[src/rtl/decode_stage.sv]
// decode_stage -- RV64 instruction decode with a registered hand-off to execute.
//
// Decodes R / I-ALU / LD / SD / BEQ, reads the register file asynchronously
// through rf_rs1/rf_rs2, bypasses the writeback port onto the operands and
// holds the decoded entry in one output register until execute accepts it.
// A load-use hazard against the held entry inserts a bubble.
//
// Handshakes (both strict valid/ready):
//   if_valid/id_ready : an instruction transfers on a rising edge where both
//                       are high; upstream keeps if_instr/if_pc stable until then.
//   ex_valid/ex_ready : the held entry leaves on a rising edge where both are
//                       high; until then every ex_* output holds.
//
// Ports:
//   clk, reset            clock, synchronous active-high reset
//   if_valid, if_instr,   upstream instruction and its PC
//   if_pc, id_ready       id_ready = instruction accepted this cycle
//   rf_rs1, rf_rs2        register-file read addresses (combinational)
//   rf_rdata1, rf_rdata2  register-file read data
//   wb_we, wb_rd, wb_data writeback port, bypassed onto the operands
//   ex_ready, flush       execute accepts the entry / kill the entry
//   ex_*                  registered decoded entry for execute
module decode_stage #(
    parameter int XLEN = 64
) (
    input  logic            clk,
    input  logic            reset,
    input  logic            if_valid,
    input  logic [31:0]     if_instr,
    input  logic [XLEN-1:0] if_pc,
    output logic            id_ready,
    output logic [4:0]      rf_rs1,
    output logic [4:0]      rf_rs2,
    input  logic [XLEN-1:0] rf_rdata1,
    input  logic [XLEN-1:0] rf_rdata2,
    input  logic            wb_we,
    input  logic [4:0]      wb_rd,
    input  logic [XLEN-1:0] wb_data,
    input  logic            ex_ready,
    input  logic            flush,
    output logic            ex_valid,
    output logic [XLEN-1:0] ex_pc,
    output logic [XLEN-1:0] ex_op1,
    output logic [XLEN-1:0] ex_op2,
    output logic [XLEN-1:0] ex_imm,
    output logic [4:0]      ex_rd,
    output logic [4:0]      ex_rs1,
    output logic [4:0]      ex_rs2,
    output logic            ex_reg_write,
    output logic            ex_mem_read,
    output logic            ex_mem_write,
    output logic            ex_branch,
    output logic            ex_alu_src,
    output logic            ex_mem_to_reg,
    output logic            ex_illegal,
    output logic [1:0]      ex_alu_op
);

    localparam logic [6:0] OP_R  = 7'b0110011;
    localparam logic [6:0] OP_I  = 7'b0010011;
    localparam logic [6:0] OP_LD = 7'b0000011;
    localparam logic [6:0] OP_ST = 7'b0100011;
    localparam logic [6:0] OP_BR = 7'b1100011;

    typedef struct packed {
        logic            valid;
        logic [XLEN-1:0] pc;
        logic [XLEN-1:0] op1;
        logic [XLEN-1:0] op2;
        logic [XLEN-1:0] imm;
        logic [4:0]      rd;
        logic [4:0]      rs1;
        logic [4:0]      rs2;
        logic            reg_write;
        logic            mem_read;
        logic            mem_write;
        logic            branch;
        logic            alu_src;
        logic            mem_to_reg;
        logic            illegal;
        logic [1:0]      alu_op;
    } entry_t;

    entry_t ex_q;
    entry_t dec;

    logic [6:0] opcode;
    logic [2:0] funct3;
    logic [4:0] rs1;
    logic [4:0] rs2;
    logic       uses_rs2;
    logic       hazard;
    logic       advance;

    logic [XLEN-1:0] imm_i;
    logic [XLEN-1:0] imm_s;
    logic [XLEN-1:0] imm_b;

    assign opcode = if_instr[6:0];
    assign funct3 = if_instr[14:12];
    assign rs1    = if_instr[19:15];
    assign rs2    = if_instr[24:20];
    assign rf_rs1 = rs1;
    assign rf_rs2 = rs2;

    assign imm_i = {{(XLEN-12){if_instr[31]}}, if_instr[31:20]};
    assign imm_s = {{(XLEN-12){if_instr[31]}}, if_instr[31:25], if_instr[11:7]};
    assign imm_b = {{(XLEN-13){if_instr[31]}}, if_instr[31], if_instr[7],
                    if_instr[30:25], if_instr[11:8], 1'b0};

    // Only R, S and B formats actually read rs2; I-type bits [24:20] are
    // immediate bits and must not raise a false load-use stall.
    assign uses_rs2 = (opcode == OP_R) || (opcode == OP_ST) || (opcode == OP_BR);

    assign hazard = ex_q.valid && ex_q.mem_read && (ex_q.rd != 5'd0) &&
                    ((ex_q.rd == rs1) || ((ex_q.rd == rs2) && uses_rs2));

    assign advance  = !ex_q.valid || ex_ready;
    assign id_ready = !reset && advance && !hazard && !flush;

    // Decode, immediate generation and operand bypass for the incoming word.
    always_comb begin
        dec            = '0;
        dec.valid      = 1'b1;
        dec.pc         = if_pc;
        dec.rs1        = rs1;
        dec.rs2        = rs2;
        dec.rd         = if_instr[11:7];

        // x0 reads as zero; a matching writeback overrides stale RF data.
        if (rs1 == 5'd0)                    dec.op1 = '0;
        else if (wb_we && (wb_rd == rs1))   dec.op1 = wb_data;
        else                                dec.op1 = rf_rdata1;

        if (rs2 == 5'd0)                    dec.op2 = '0;
        else if (wb_we && (wb_rd == rs2))   dec.op2 = wb_data;
        else                                dec.op2 = rf_rdata2;

        case (opcode)
            OP_R: begin
                dec.reg_write = 1'b1;
                dec.alu_op    = 2'b10;
            end
            OP_I: begin
                dec.reg_write = 1'b1;
                dec.alu_src   = 1'b1;
                dec.alu_op    = 2'b10;
                dec.imm       = imm_i;
            end
            OP_LD: begin
                if (funct3 == 3'b011) begin
                    dec.reg_write  = 1'b1;
                    dec.mem_read   = 1'b1;
                    dec.alu_src    = 1'b1;
                    dec.mem_to_reg = 1'b1;
                    dec.imm        = imm_i;
                end else begin
                    dec.illegal = 1'b1;
                end
            end
            OP_ST: begin
                if (funct3 == 3'b011) begin
                    dec.mem_write = 1'b1;
                    dec.alu_src   = 1'b1;
                    dec.imm       = imm_s;
                    dec.rd        = 5'd0;
                end else begin
                    dec.illegal = 1'b1;
                end
            end
            OP_BR: begin
                if (funct3 == 3'b000) begin
                    dec.branch = 1'b1;
                    dec.alu_op = 2'b01;
                    dec.imm    = imm_b;
                    dec.rd     = 5'd0;
                end else begin
                    dec.illegal = 1'b1;
                end
            end
            default: dec.illegal = 1'b1;
        endcase
    end

    // Reset beats flush beats load/hold. A bubble clears the whole entry,
    // so stale operands never ride along with ex_valid=0.
    always_ff @(posedge clk) begin
        if (reset || flush) begin
            ex_q <= '0;
        end else if (advance) begin
            if (if_valid && id_ready) ex_q <= dec;
            else                      ex_q <= '0;
        end
    end

    assign ex_valid      = ex_q.valid;
    assign ex_pc         = ex_q.pc;
    assign ex_op1        = ex_q.op1;
    assign ex_op2        = ex_q.op2;
    assign ex_imm        = ex_q.imm;
    assign ex_rd         = ex_q.rd;
    assign ex_rs1        = ex_q.rs1;
    assign ex_rs2        = ex_q.rs2;
    assign ex_reg_write  = ex_q.reg_write;
    assign ex_mem_read   = ex_q.mem_read;
    assign ex_mem_write  = ex_q.mem_write;
    assign ex_branch     = ex_q.branch;
    assign ex_alu_src    = ex_q.alu_src;
    assign ex_mem_to_reg = ex_q.mem_to_reg;
    assign ex_illegal    = ex_q.illegal;
    assign ex_alu_op     = ex_q.alu_op;

endmodule

[config.mk]
export PLATFORM = asap7
export DESIGN_NAME = decode_stage
export DESIGN_NICKNAME = d
export VERILOG_FILES = /design/src/rtl/decode_stage.sv
export SDC_FILE = /design/constraint.sdc
export NUM_CORES = 1
export LEC_CHECK = 0
export ABC_AREA = 0
export BUFFER_PORTS_ARGS = -buffer_cell BUFx2_ASAP7_75t_R
export CORE_MARGIN = 1
export CORE_UTILIZATION = 54
export CORNER = WC
export CTS_BUF_LIST = BUFx16f_ASAP7_75t_R
export DETAILED_ROUTE_END_ITERATION = 6
export PLACE_DENSITY_LB_ADDON = 0.05
export SYNTH_ARGS = -nofsm -noshare
export SYNTH_HDL_FRONTEND = slang
export SYNTH_SLANG_ARGS = --single-unit
[constraint.sdc]
# times in ps, capacitances in fF
create_clock -name clk -period 677 [get_ports clk]
set_clock_uncertainty 5 [all_clocks]
set_input_delay 67.7 -clock clk [delete_from_list [all_inputs] [get_ports clk]]
set_output_delay 67.7 -clock clk [all_outputs]
set_load 1 [all_outputs]
Word-level counts from Yosys, hierarchy flattened
Index checks and enable logic that the tools add are counted.
{"block": "op_classes", "n_mux": 23, "shift": 0, "reduce_logical": 25, "div_mod_pow": 0, "n_bitwise": 0, "eq_ne": 10, "magnitude_cmp": 0, "n_mul": 0, "n_addsub": 0}
{"cell": "$mux 64", "count": 5}
{"cell": "$mux 281", "count": 1}
{"cell": "$pmux 64 s4", "count": 1}
{"cell": "$mux 69", "count": 2}
{"cell": "$eq 5x5->1", "count": 4}
{"cell": "$eq 7x6->1 const B", "count": 2}
{"cell": "$logic_and 1x1->1", "count": 10}
{"cell": "$logic_not 5->1", "count": 2}
{"cell": "$pmux 5 s2", "count": 1}
{"cell": "$mux 1", "count": 8}
{"cell": "$eq 7x2->1 const B", "count": 1}
{"cell": "$eq 7x5->1 const B", "count": 1}
{"cell": "$eq 7x7->1 const B", "count": 1}
{"cell": "$pmux 1 s3", "count": 2}
{"cell": "$logic_or 1x1->1", "count": 5}
{"cell": "$reduce_bool 5->1", "count": 1}
{"cell": "$logic_not 1->1", "count": 4}
{"cell": "$pmux 2 s2", "count": 1}
{"cell": "$reduce_or 2->1", "count": 2}
{"cell": "$eq 3x2->1 const B", "count": 1}
{"cell": "$logic_not 3->1", "count": 1}
{"cell": "$mux 2", "count": 1}
{"cell": "$pmux 1 s2", "count": 1}
{"block": "totals", "mem_count": 0, "rom_bits": 0, "in_bits": 299, "ff_bits": 281, "mem_bits_rw": 0, "latch_bits": 0, "elab_cells": 74}

Logic depth before layout (Yosys ltp)
Gate-level depths: netlist of the first run.
{"block": "logic_depth", "word_depth": 11, "depth_mapped": 9, "depth_no_buf": 5}

Worst setup path before layout of the first run
OpenSTA, ideal clock, no wires.
{"block": "synth_timing", "path_kind": "reg-to-reg", "start": "register ex_q, in the netlist ex_rd[4]", "end": "register ex_q, in the netlist ex_op2[10]", "t_arrival_ps": 420.9, "period_less_slack_ps": 434.1, "required_ps": 663.8, "path_stages_with_launch": 9, "setup_time_ps": 8.2, "setup_slack_ps": 242.9, "cell_sequence": "DFFHQNx1 -> XOR2x2 -> AND5x2 -> AOI21x1 -> OA21x2 -> BUFx3 -> BUFx2 -> AO32x1 -> BUFx3"}
{"block": "synth_via", "elab_chain_cells": 9}
{"item": "from (decl)", "line_no": "84", "rtl": "entry_t ex_q;"}
{"item": "from (signal assigned)", "line_no": "189", "rtl": "ex_q <= '0;"}
{"item": "from (signal assigned)", "line_no": "191", "rtl": "if (if_valid && id_ready) ex_q <= dec;"}
{"item": "from (signal assigned)", "line_no": "192", "rtl": "else ex_q <= '0;"}
{"item": "$eq 5x5->1", "line_no": "116", "rtl": "((ex_q.rd == rs1) || ((ex_q.rd == rs2) && uses_rs2));"}
{"item": "$logic_and 1x1->1", "line_no": "116"}
{"item": "$logic_or 1x1->1", "line_no": "116"}
{"item": "$logic_and 1x1->1 *", "line_no": "115", "rtl": "assign hazard = ex_q.valid && ex_q.mem_read && (ex_q.rd != 5'd0) &&"}
{"item": "$logic_not 1->1 *", "line_no": "119", "rtl": "assign id_ready = !reset && advance && !hazard && !flush;"}
{"item": "$logic_and 1x1->1 * (2 in a row)", "line_no": "119"}
{"item": "$logic_and 1x1->1 *", "line_no": "191"}
{"item": "$mux 281 *", "line_no": "191"}
Mark *: on every way between the ends. The rest lies on a longest branch, timed or not.
A chain may end at the register's enable or synchronous reset.

Worst setup path in the final report of the first run
{"block": "layout_timing", "start": "register ex_q, in the netlist ex_rd[4]", "end": "output id_ready"}
{"block": "layout_via", "elab_chain_cells": 7}
{"item": "$eq 5x5->1", "line_no": "116"}
{"item": "$logic_and 1x1->1", "line_no": "116"}
{"item": "$logic_or 1x1->1", "line_no": "116"}
{"item": "$logic_and 1x1->1 *", "line_no": "115"}
{"item": "$logic_not 1->1 *", "line_no": "119"}
{"item": "$logic_and 1x1->1 * (2 in a row)", "line_no": "119"}
{"item": "to (decl)", "line_no": "31", "rtl": "output logic id_ready,"}
Marks and branches as above.

==> flow_summary.yaml, run 1 <==
outcome:
  status: "complete, no violations"
sta:
  period_share_pct: 82.6
  min_period_ps: 559
  hold_viol_final: 0
  rsz0062_at_grt: "false"
  maxSlewHeadroom_pct: 1.74
  setup_viol: 0
  fmax_mhz: 1790
  slew_violations: 0
  tightest_slew_ps: 314
  worst_slack_ps: 118
  setup_tns_ps: 0
floorplanning:
  die_area_sq_um: 397
  rows: 66
  initial_core_util_pct: 54.4
  io_pins: 591
  core_region_area_sq_um: 319
  dieWidth_um: 19.9
  fp.dieH_um: 19.9
setup_path:
  ff2ff_path_depth: 5
  crit_start: "ex_rd[4]"
  path_class: "reg -> out"
  cp_max_fo: 9
  arrival_ps: 487
  end_kind: "output pin"
  r2r-start: "ex_valid"
  start_kind: "register"
  crit_required_ps: 604
final_layout:
  area_delta_synth_final_pct: 15.4
  antenna_cells: 0
  fin_nets: 2039
  layout-drive-gt1-share_pct: 42.8
  fillers: 1753
detailed_routing:
  drt-pass1-iter-count: 5
  drc: 0
  wl_um: 5190
  drt_iter0_markers: 523
  wl_m3_um: 2220
  routedWlPerCell_um: 2.76
  vias_per_cell: 7.97
  drt-m2-wl_um: 1610
  final_antenna_net_count: 0
  wl_m4_um: 898
  vias: 15000
clock_tree:
  cts_buffers: 15
  cts_setup_buffers: 0
  cts-root-buf: "BUFx16f"
  insertion_delay_ps: 95
  cts_resized: 0
  htree_levels: 1
  clockBufferDepth: 3
  cts_sinks: 228
  cts_tree: "built"
  clkTransAtPathRegs_ps: 23
  ctsHoldBuffers: 64
placed_design:
  place.port_buffers: 590
  hpwl_um: 3690
  gp_congestion: 0.594
  pre_cts_slack_ps: 144
global_routing:
  grt_pass1_vias: 13500
  grt_pass1_wl_um: 7410
  grt_overflow: 0
  track_usage_pct: 14.8
  top_usage_layer: "M2"
  grt_use_m4_pct: 8.29
  grt_max_degree: 82
  grt_util_m2_pct: 31.1
  grtUsagem3_pct: 27.3
yosys:
  syn_avg_cell_area_sq_um: 0.118
  synth_nets: 1762
  seq_area_frac_synth_pct: 38.4
  yosys_warnings: 1
  netlist_area_sq_um: 173
  syn_inst: 1463
  yosys.cell_types.count: 36
  ys_ff_latch: 228
flow_run:
  max_cap_viol_count: 0
power:
  ir_worst_vdd_mv: 1.64
  power.density_mw_per_mm2: 3380
  p_leak_nw: 2600
worst_hold_path:
  hp-start: "if_instr[29]"
  min_path_type: "in -> reg"
  hold_depth: 2
==> sequential cells by signal, indices dropped and copies added, names as in the netlist <==
register,cells
ex_mem_read,1
ex_reg_write,1
ex_alu_src,1
ex_op1,64
ex_op2,64
ex_alu_op,2
ex_imm,13
ex_mem_write,1
ex_valid,1
ex_pc,64
ex_rd,5
ex_illegal,1
ex_rs2,5
ex_rs1,5
==> path summary, 6_finish.rpt <==
check	to	slack, ps
hold reg to reg	ex_op2[18]	89
setup / recovery	id_ready	118
hold / removal	ex_imm[9]	4
setup reg to reg	ex_pc[11]	135
==> critical path: stages, from the launching register on <==
cell      delay [ps]
DFFHQNx1         104
XOR2x2            56
AND5x2            48
AO21x1            40
NAND2x1           56
AND3x1            54
BUFx2             32
==> synth_stat cells <==
library cell / count / share of area (%)
OR4x1: 1 / 0.059
OAI21x1: 3 / 0.20
OA21x2: 4 / 0.24
AOI21x1: 3 / 0.20
AOI22x1: 1 / 0.084
INVx1: 240 / 6.1
NAND3x1: 2 / 0.19
XNOR2x1: 1 / 0.10
AO21x1: 130 / 6.6
NOR2x1: 3 / 0.15
AO32x1: 222 / 15
BUFx2: 334 / 14
OR2x2: 2 / 0.10
NAND2x1: 5 / 0.25
OR5x1: 3 / 0.20
DFFHQNx1: 228 / 38
XOR2x2: 10 / 0.93
AOI211x1: 1 / 0.10
AO22x1: 6 / 0.45
OA222x2: 1 / 0.10
NOR3x1: 1 / 0.093
BUFx3: 78 / 3.9
BUFx6f: 2 / 0.17
AND5x1: 65 / 4.4
AND4x1: 74 / 4.4
AND3x1: 6 / 0.30
XNOR2x2: 4 / 0.37
AO221x1: 1 / 0.084
BUFx12f: 6 / 0.91
AND5x2: 2 / 0.34
AND2x2: 8 / 0.40
AO222x2: 1 / 0.10
OR3x1: 3 / 0.15
OA211x2: 7 / 0.47
XOR2x1: 1 / 0.10
AO211x2: 4 / 0.54
==> cells in the final DEF (no fill, tap or decap), drive strengths merged, types with 3 or more instances in the layout <==
master / instances
AND3: 6
BUF: 696
AOI21: 3
OR3: 3
AO32: 222
AND2: 8
OA21: 4
INV: 248
XNOR2: 5
OAI21: 3
NOR2: 3
AND5: 67
OA211: 7
NAND2: 5
DFFHQN: 228
AO21: 130
XOR2: 11
AND4: 74
AO211: 4
AO22: 6
OR5: 3
==> logic make-up after synthesis <==
logic type,share of synthesized area (%)
flops,38.4
buf+inv,25.1
xor+xnor,1.50
compound gates,24.1
simple gates,11.0
==> per-stage QoR <==
step	hold slack [ps]	area [sq um]	total power (W)	util (%)	std cells
floorplan	80.5	173	0.000406	-	1463
global placement	88.7	190	0.000436	59.6	1791
detailed placement	89.4	190	0.000436	59.6	1791
CTS	0.261	200	0.000677	62.8	1879
global route	0.378	200	0.000690	62.8	1879
finish	4.39	200	0.000677	62.8	1879
==> layout make-up <==
type	instances	area, sq um	share of cell area [%]
clock buffers	16	5.13	2.57
clock inverters	8	0.539	0.270
inverters	240	10.5	5.26
multi-input cells	575	63.3	31.7
flip-flops and latches	228	66.5	33.2
well taps	132	3.85	1.92
repair buffers	680	50.2	25.1
==> power by group <==
group          switching, W  internal [W]  total (W)  leakage [nW]
Combinational     0.0000524     0.0000501   0.000104          1880
Sequential       0.00000237      0.000325   0.000328           591
Clock              0.000114      0.000131   0.000245           121
==> per-layer routing <==
metal  share of wire (%)  up-vias
M7                     0        -
M6                 0.077        0
M5                   8.8        4
M4                    17      393
M3                    43     1490
M2                    31     7580
M1                     -     5512
Power figures use the tool's default switching activity.
==> run 2: changes to the inputs <==
--- a/config.mk
+++ b/config.mk
@@ -5,10 +5,10 @@
 export SDC_FILE = /design/constraint.sdc
 export NUM_CORES = 1
 export LEC_CHECK = 0
-export ABC_AREA = 0
+export ABC_AREA = 1
 export BUFFER_PORTS_ARGS = -buffer_cell BUFx2_ASAP7_75t_R
 export CORE_MARGIN = 1
-export CORE_UTILIZATION = 54
+export CORE_UTILIZATION = 53
 export CORNER = WC
 export CTS_BUF_LIST = BUFx16f_ASAP7_75t_R
 export DETAILED_ROUTE_END_ITERATION = 6
==> constraint.sdc (replaced) <==
# times in ps, capacitances in fF
create_clock -name clk -period 540 [get_ports clk]
set_clock_uncertainty 5 [all_clocks]
set_input_delay 54 -clock clk [delete_from_list [all_inputs] [get_ports clk]]
set_output_delay 54 -clock clk [all_outputs]
set_load 1 [all_outputs]
==> run 2 against run 1 <==
Compared with the run above:
- worst setup slack worse by 97 ps
- clock power up 38%
- sequential share of layout area is 9.5 points lower
- count of clock-buffer cells in the layout rose by 2
- register-to-register slack got worse by 76 ps
- hold slack improved by 6.7 ps
- synthesized cell count rose by 30%
- sequential cell count is the same
- sequential power grew 23%
- design area rose by 40%
- critical path type unchanged
==> flow_summary.yaml, run 2 <==
worst_hold_path:
  hold_depth: 3
  worstHoldEndpoint: "ex_rs1[2]"
  hp-start: "if_instr[17]"
  min_path_type: "in -> reg"
setup_path:
  r2r-start: "ex_rd[2]"
  cpPeakStageDelay_ps: 97
  path_class: "reg -> out"
  path_cells: "BUFx6f -> OAI22x1 -> NOR2x1 -> NAND2x1 -> OAI21x1 -> AOI21x1 -> BUFx10 -> BUFx2"
  rrSetupSlack_ps: 59
  worstReg2RegEnd: "ex_pc[29]"
  end_kind: "output pin"
  cp_slowest_cell: "DFFHQNx1"
  start_kind: "register"
  arrival_ps: 460
  cp_max_fo: 20
  crit_required_ps: 481
  ff2ff_path_depth: 10
clock_tree:
  clockBufferDepth: 3
  cts-root-buf: "BUFx16f"
  cts_sinks: 228
  htree_levels: 1
  cts_tree: "built"
  clkTransAtPathRegs_ps: 23
  insertion_delay_ps: 97
  cts_buffers: 16
placed_design:
  gp_congestion: 0.571
  hpwl_um: 4690
  dpl.cell_count: 2488
  place.port_buffers: 590
global_routing:
  grt_max_degree: 79
  grt_overflow: 0
  grt_pass1_wl_um: 9320
  track_usage_pct: 13.9
  grt_pass1_vias: 17300
detailed_routing:
  drt_iter0_markers: 319
  wl_m4_um: 734
  wl_um: 6150
  vias_per_cell: 7.01
  drt-pass1-iter-count: 3
  final_antenna_net_count: 0
  wl_m3_um: 2870
  vias: 18100
  drt-m2-wl_um: 2150
  drc: 0
  routedWlPerCell_um: 2.38
yosys:
  ys_top_cells_by_area: "DFFHQNx1, AOI21x1, NAND3x1, NAND2x1, OAI21x1"
  synth.most_common_cell: "AOI21x1"
  synth_compound_area_share_pct: 24.4
  seq_area_frac_synth_pct: 28.7
  synthSimpleGateAreaFrac_pct: 33.1
  synth_common_cells: "AOI21x1, NAND2x1, INVx1, NAND3x1, DFFHQNx1"
  synthArstFlopShare_pct: 0
  netlist.area_leader.share_pct: 28.7
  synth_comb_area_leader: "simple AND/OR/NAND/NOR gates"
  ys_ff_latch: 228
  synth-adder-area-share_pct: 0
  yosys.cell_types.count: 23
  synth_nets: 2201
  netlist_area_sq_um: 232
  syn_inst: 1902
  synth_top_area_cell: "DFFHQNx1"
  ys.flop_type: "DFFHQNx1"
  yosys_warnings: 1
  syn_avg_cell_area_sq_um: 0.122
  synth_xor_area_share_pct: 1.25
floorplanning:
  die_area_sq_um: 525
  fp.dieH_um: 22.9
  io_pins: 591
  rows: 77
  initial_core_util_pct: 53.4
  dieWidth_um: 22.9
  core_region_area_sq_um: 433
final_layout:
  stdcell_count: 2580
  fillers: 2450
  antenna_cells: 0
  multi_input_area_sq_um: 136
  area_delta_synth_final_pct: 21.0
  seq_area_sq_um: 66.5
  layout_commonest_cell: "BUFx2"
  fin_nets: 2715
  layout-drive-gt1-share_pct: 33.0
  final_cell_mix: "BUFx2, AOI21x1, NAND2x1, INVx1, NAND3x1"
outcome:
  status: "complete, no violations"
sta:
  tightest_slew_ps: 283
  setup_viol: 0
  min_period_ps: 519
  setup_tns_ps: 0
  period_share_pct: 96.1
  slew_violations: 0
  rsz0062_at_grt: "false"
  hold_viol_final: 0
  fmax_mhz: 1930
  maxSlewHeadroom_pct: 11.4
power:
  power.density_mw_per_mm2: 3260
  p_leak_nw: 3260
  ir_worst_vdd_mv: 2.60
flow_run:
  max_cap_viol_count: 0
-- run 2: critical path, delay by kind of cell (launching register included) --
family | cells | cell delay [ps]
simple gates | 2 | 45
flops | 1 | 97
buf+inv | 3 | 136
compound gates | 3 | 72
-- run 2: worst max-delay path by stage --
| stage | startpoint | end | cells past startpoint |
|---|---|---|---|
| finish | ex_rd[2] | id_ready | 8 |
| global route | ex_rd[0] | id_ready | 7 |
| CTS | ex_rd[0] | id_ready | 7 |
| detailed placement | if_instr[2] | ex_pc[35] | 11 |
| global placement | if_instr[2] | ex_pc[31] | 11 |
| floorplan | ex_rd[2] | ex_op1[10] | 9 |
-- run 2: kinds of logic (layout without fill, tap and decap cells) --
kind of cell / count (synthesis) / count (layout)
compound gates: 483 / 483
xor+xnor: 18 / 18
flops: 228 / 228
simple gates: 671 / 671
buf+inv: 502 / 1026
-- run 2: through the flow --
stage | utilization, % | worst slack (ps) | cell area, sq um | hold slack, ps | total power [W]
floorplan | - | 107 | 232 | 66.4 | 0.000529
global placement | 62.0 | 52.5 | 269 | 97.5 | 0.000583
detailed placement | 62.0 | 49.9 | 269 | 97.3 | 0.000583
CTS | 64.7 | 12.0 | 280 | 5.97 | 0.000918
global route | 64.7 | 6.06 | 280 | 8.02 | 0.000937
finish | 64.7 | 21.0 | 280 | 11.1 | 0.000915
-- run 2: layout make-up --
cell class,count,share of cell area (%)
Inverter,285,4.47
Multi-Input combinational cell,1172,48.5
Timing Repair Buffer,713,19.3
Sequential cell,228,23.7
Clock buffer,18,2.06
Tap cell,154,1.60
Clock inverter,10,0.348
-- run 2: power breakdown --
| part | total [W] | leakage (nW) | switching [W] | internal (W) |
|---|---|---|---|---|
| clock | 0.000339 | 138 | 0.000154 | 0.000185 |
| combinational | 0.000175 | 2550 | 0.000107 | 0.0000649 |
| sequential | 0.000402 | 575 | 0.00000109 | 0.000400 |
-- run 2: per-layer routing --
metal / vias to the layer above / part of all wire, % / global-route usage, %
M4: 360 / 12 / 5.90
M3: 1162 / 47 / 26.9
M2: 9593 / 35 / 30.2
M5: 0 / 6.4 / 5.01
M6: 0 / 0 / 0
M1: 6973 / - / -
M7: - / 0 / 0
-- run 2: repair_timing --
item,4_1_cts,5_1_grt
hold buffers,64,0
gates resized for setup,0,1
setup endpoints to repair,1,1
setup buffers,1,0
endpoints found under the hold margin,64,0
==> run 3: changes to the inputs <==
==> constraint.sdc (replaced) <==
# times in ps, capacitances in fF
create_clock -name clk -period 540 [get_ports clk]
set_clock_uncertainty 5 [all_clocks]
set_input_delay 108 -clock clk [delete_from_list [all_inputs] [get_ports clk]]
set_output_delay 108 -clock clk [all_outputs]
set_load 1 [all_outputs]
==> run 3 against run 2 <==
Compared with the run above:
- global-route usage fell by 0.14 points
- count of clock-buffer cells in the layout rose by 1
- sequential cell count did not move
- register-to-register slack got worse by 36 ps
- worst setup slack got worse by 13 ps
- clock power rose by 3%
- die area did not move
- via count fell by 1.1%
- sequential share of layout area rose by 0.11 points
- critical path depth fell by 2
- sequential power barely moved
- non-clock buffer count fell by 34
- critical path type unchanged
- critical endpoint unchanged
- largest cell class unchanged
==> flow_summary.yaml, run 3 (synthesized netlist as in run 2, its figures left out) <==
outcome:
  status: "complete, no violations"
power:
  seq_power_share_pct: 43.5
  power_frac_comb_pct: 18.7
  switchingPower_w: 0.000262
  clock_power_share_pct: 37.8
  p_sw_share_pct: 28.4
  p_int_w: 0.000658
  ir_worst_vdd_mv: 3.15
  power.density_mw_per_mm2: 3310
  p_leak_nw: 3290
  power.total_w: 0.000923
detailed_routing:
  final_antenna_net_count: 0
  drc: 0
  routedWlPerCell_um: 2.41
  vias: 17900
  vias_per_cell: 7.03
  drt_iter0_markers: 239
  drt-pass1-iter-count: 6
  wl_um: 6140
sta:
  min_period_ps: 532
  hold_viol_final: 0
  setup_tns_ps: 0
  slew_violations: 0
  rsz0062_at_grt: "true"
  fmax_mhz: 1880
  maxSlewHeadroom_pct: 10.3
  tightest_slew_ps: 287
  setup_viol: 0
  period_share_pct: 98.6
clock_tree:
  htree_levels: 1
  cts_sinks: 228
  clkTransAtPathRegs_ps: 23
  cts_buffers: 16
  insertion_delay_ps: 97
  cts_resized: 0
  ctsHoldBuffers: 0
  cts-root-buf: "BUFx16f"
  cts_tree: "built"
  clockBufferDepth: 3
floorplanning:
  core_region_area_sq_um: 433
  fp.dieH_um: 22.9
  die_area_sq_um: 525
  initial_core_util_pct: 53.4
  io_pins: 591
  rows: 77
  dieWidth_um: 22.9
setup_path:
  arrival_ps: 419
  end_kind: "output pin"
  start_kind: "register"
  cp_max_fo: 7
  crit_required_ps: 427
  path_class: "reg -> out"
final_layout:
  antenna_cells: 0
  layout_commonest_cell: "BUFx2"
  final_cell_mix: "BUFx2, AOI21x1, NAND2x1, INVx1, NAND3x1"
  layout-drive-gt1-share_pct: 32.0
  fillers: 2384
  fin_nets: 2681
  area_delta_synth_final_pct: 20.5
  stdcell_count: 2546
worst_hold_path:
  min_path_type: "in -> reg"
placed_design:
  gp_congestion: 0.580
  place.port_buffers: 590
  dpl.cell_count: 2509
  hpwl_um: 4790
global_routing:
  grt_pass1_vias: 16800
  grt_pass1_wl_um: 9240
  track_usage_pct: 13.7
  grt_max_degree: 76
  grt_overflow: 0
flow_run:
  max_cap_viol_count: 0
[run 3: cell count changes in the layout (fill, tap and decap cells not counted), sizes merged]
cell	before	now
BUF	731	698
INV	294	293
[run 3: worst paths after layout]
kind                   from   endpoint  slack (ps)  cells after the start
setup / recovery   ex_rd[2]   id_ready           8                      6
hold / removal    if_pc[20]  ex_pc[20]          49                      3
setup reg to reg   ex_rd[2]  ex_pc[57]          23                     10
hold reg to reg   ex_pc[11]  ex_pc[11]          98                      3
[run 3: layout make-up]
| cell class | instances | area [sq um] | share of cell area [%] |
|---|---|---|---|
| multi-input combinational | 1172 | 136 | 48.7 |
| sequential | 228 | 66.5 | 23.8 |
| timing repair buffer | 679 | 52.6 | 18.9 |
| inverter | 285 | 12.5 | 4.49 |
| clock buffer | 19 | 6.09 | 2.18 |
| tap | 154 | 4.49 | 1.61 |
| clock inverter | 9 | 0.875 | 0.313 |
[run 3: critical path, stage by stage (launching register included)]
cell and delay (ps):
DFFHQNx1 102, BUFx2 42, AND4x1 47, AOI211x1 29
AOI21x1 32, BUFx6f 37, BUFx2 30
[run 3: metal layers]
| metal | share of wire [%] | wire length [um] | track usage (%) | vias to the layer above |
|---|---|---|---|---|
| M1 | - | - | - | 6905 |
| M2 | 37 | 2260 | 30.5 | 9511 |
| M3 | 46 | 2820 | 26.5 | 1112 |
| M4 | 11 | 681 | 5.31 | 365 |
| M5 | 6.1 | 376 | 5.05 | 0 |
| M6 | 0 | 0 | 0 | 0 |
| M7 | 0 | 0 | 0 | - |
[run 3: power groups by stage]
| stage | Combinational, W | Sequential (W) | Clock [W] |
|---|---|---|---|
| final | 0.000173 | 0.000402 | 0.000349 |
| after global routing | 0.000180 | 0.000401 | 0.000364 |
| after CTS | 0.000173 | 0.000402 | 0.000351 |
| after detailed placement | 0.000172 | 0.000415 | 0 |
| after global placement | 0.000171 | 0.000415 | 0 |
| after floorplan | 0.000114 | 0.000415 | 0 |
[run 3: metrics by stage]
step,hold slack (ps),util [%],setup WS [ps],area (sq um)
after global placement,97.3,62.6,30.9,271
after detailed placement,97.7,62.6,26.6,271
after floorplan,101,-,60.9,232
after global routing,45.2,64.4,-8.18,279
after CTS,45.4,64.3,0.556,279
final,49.4,64.4,7.80,279
[run 3: timing repair]
action,4_1_cts,5_1_grt
setup endpoints to repair,1,1
hold endpoints to repair,0,0
pin swaps,1,2
setup buffers,3,6
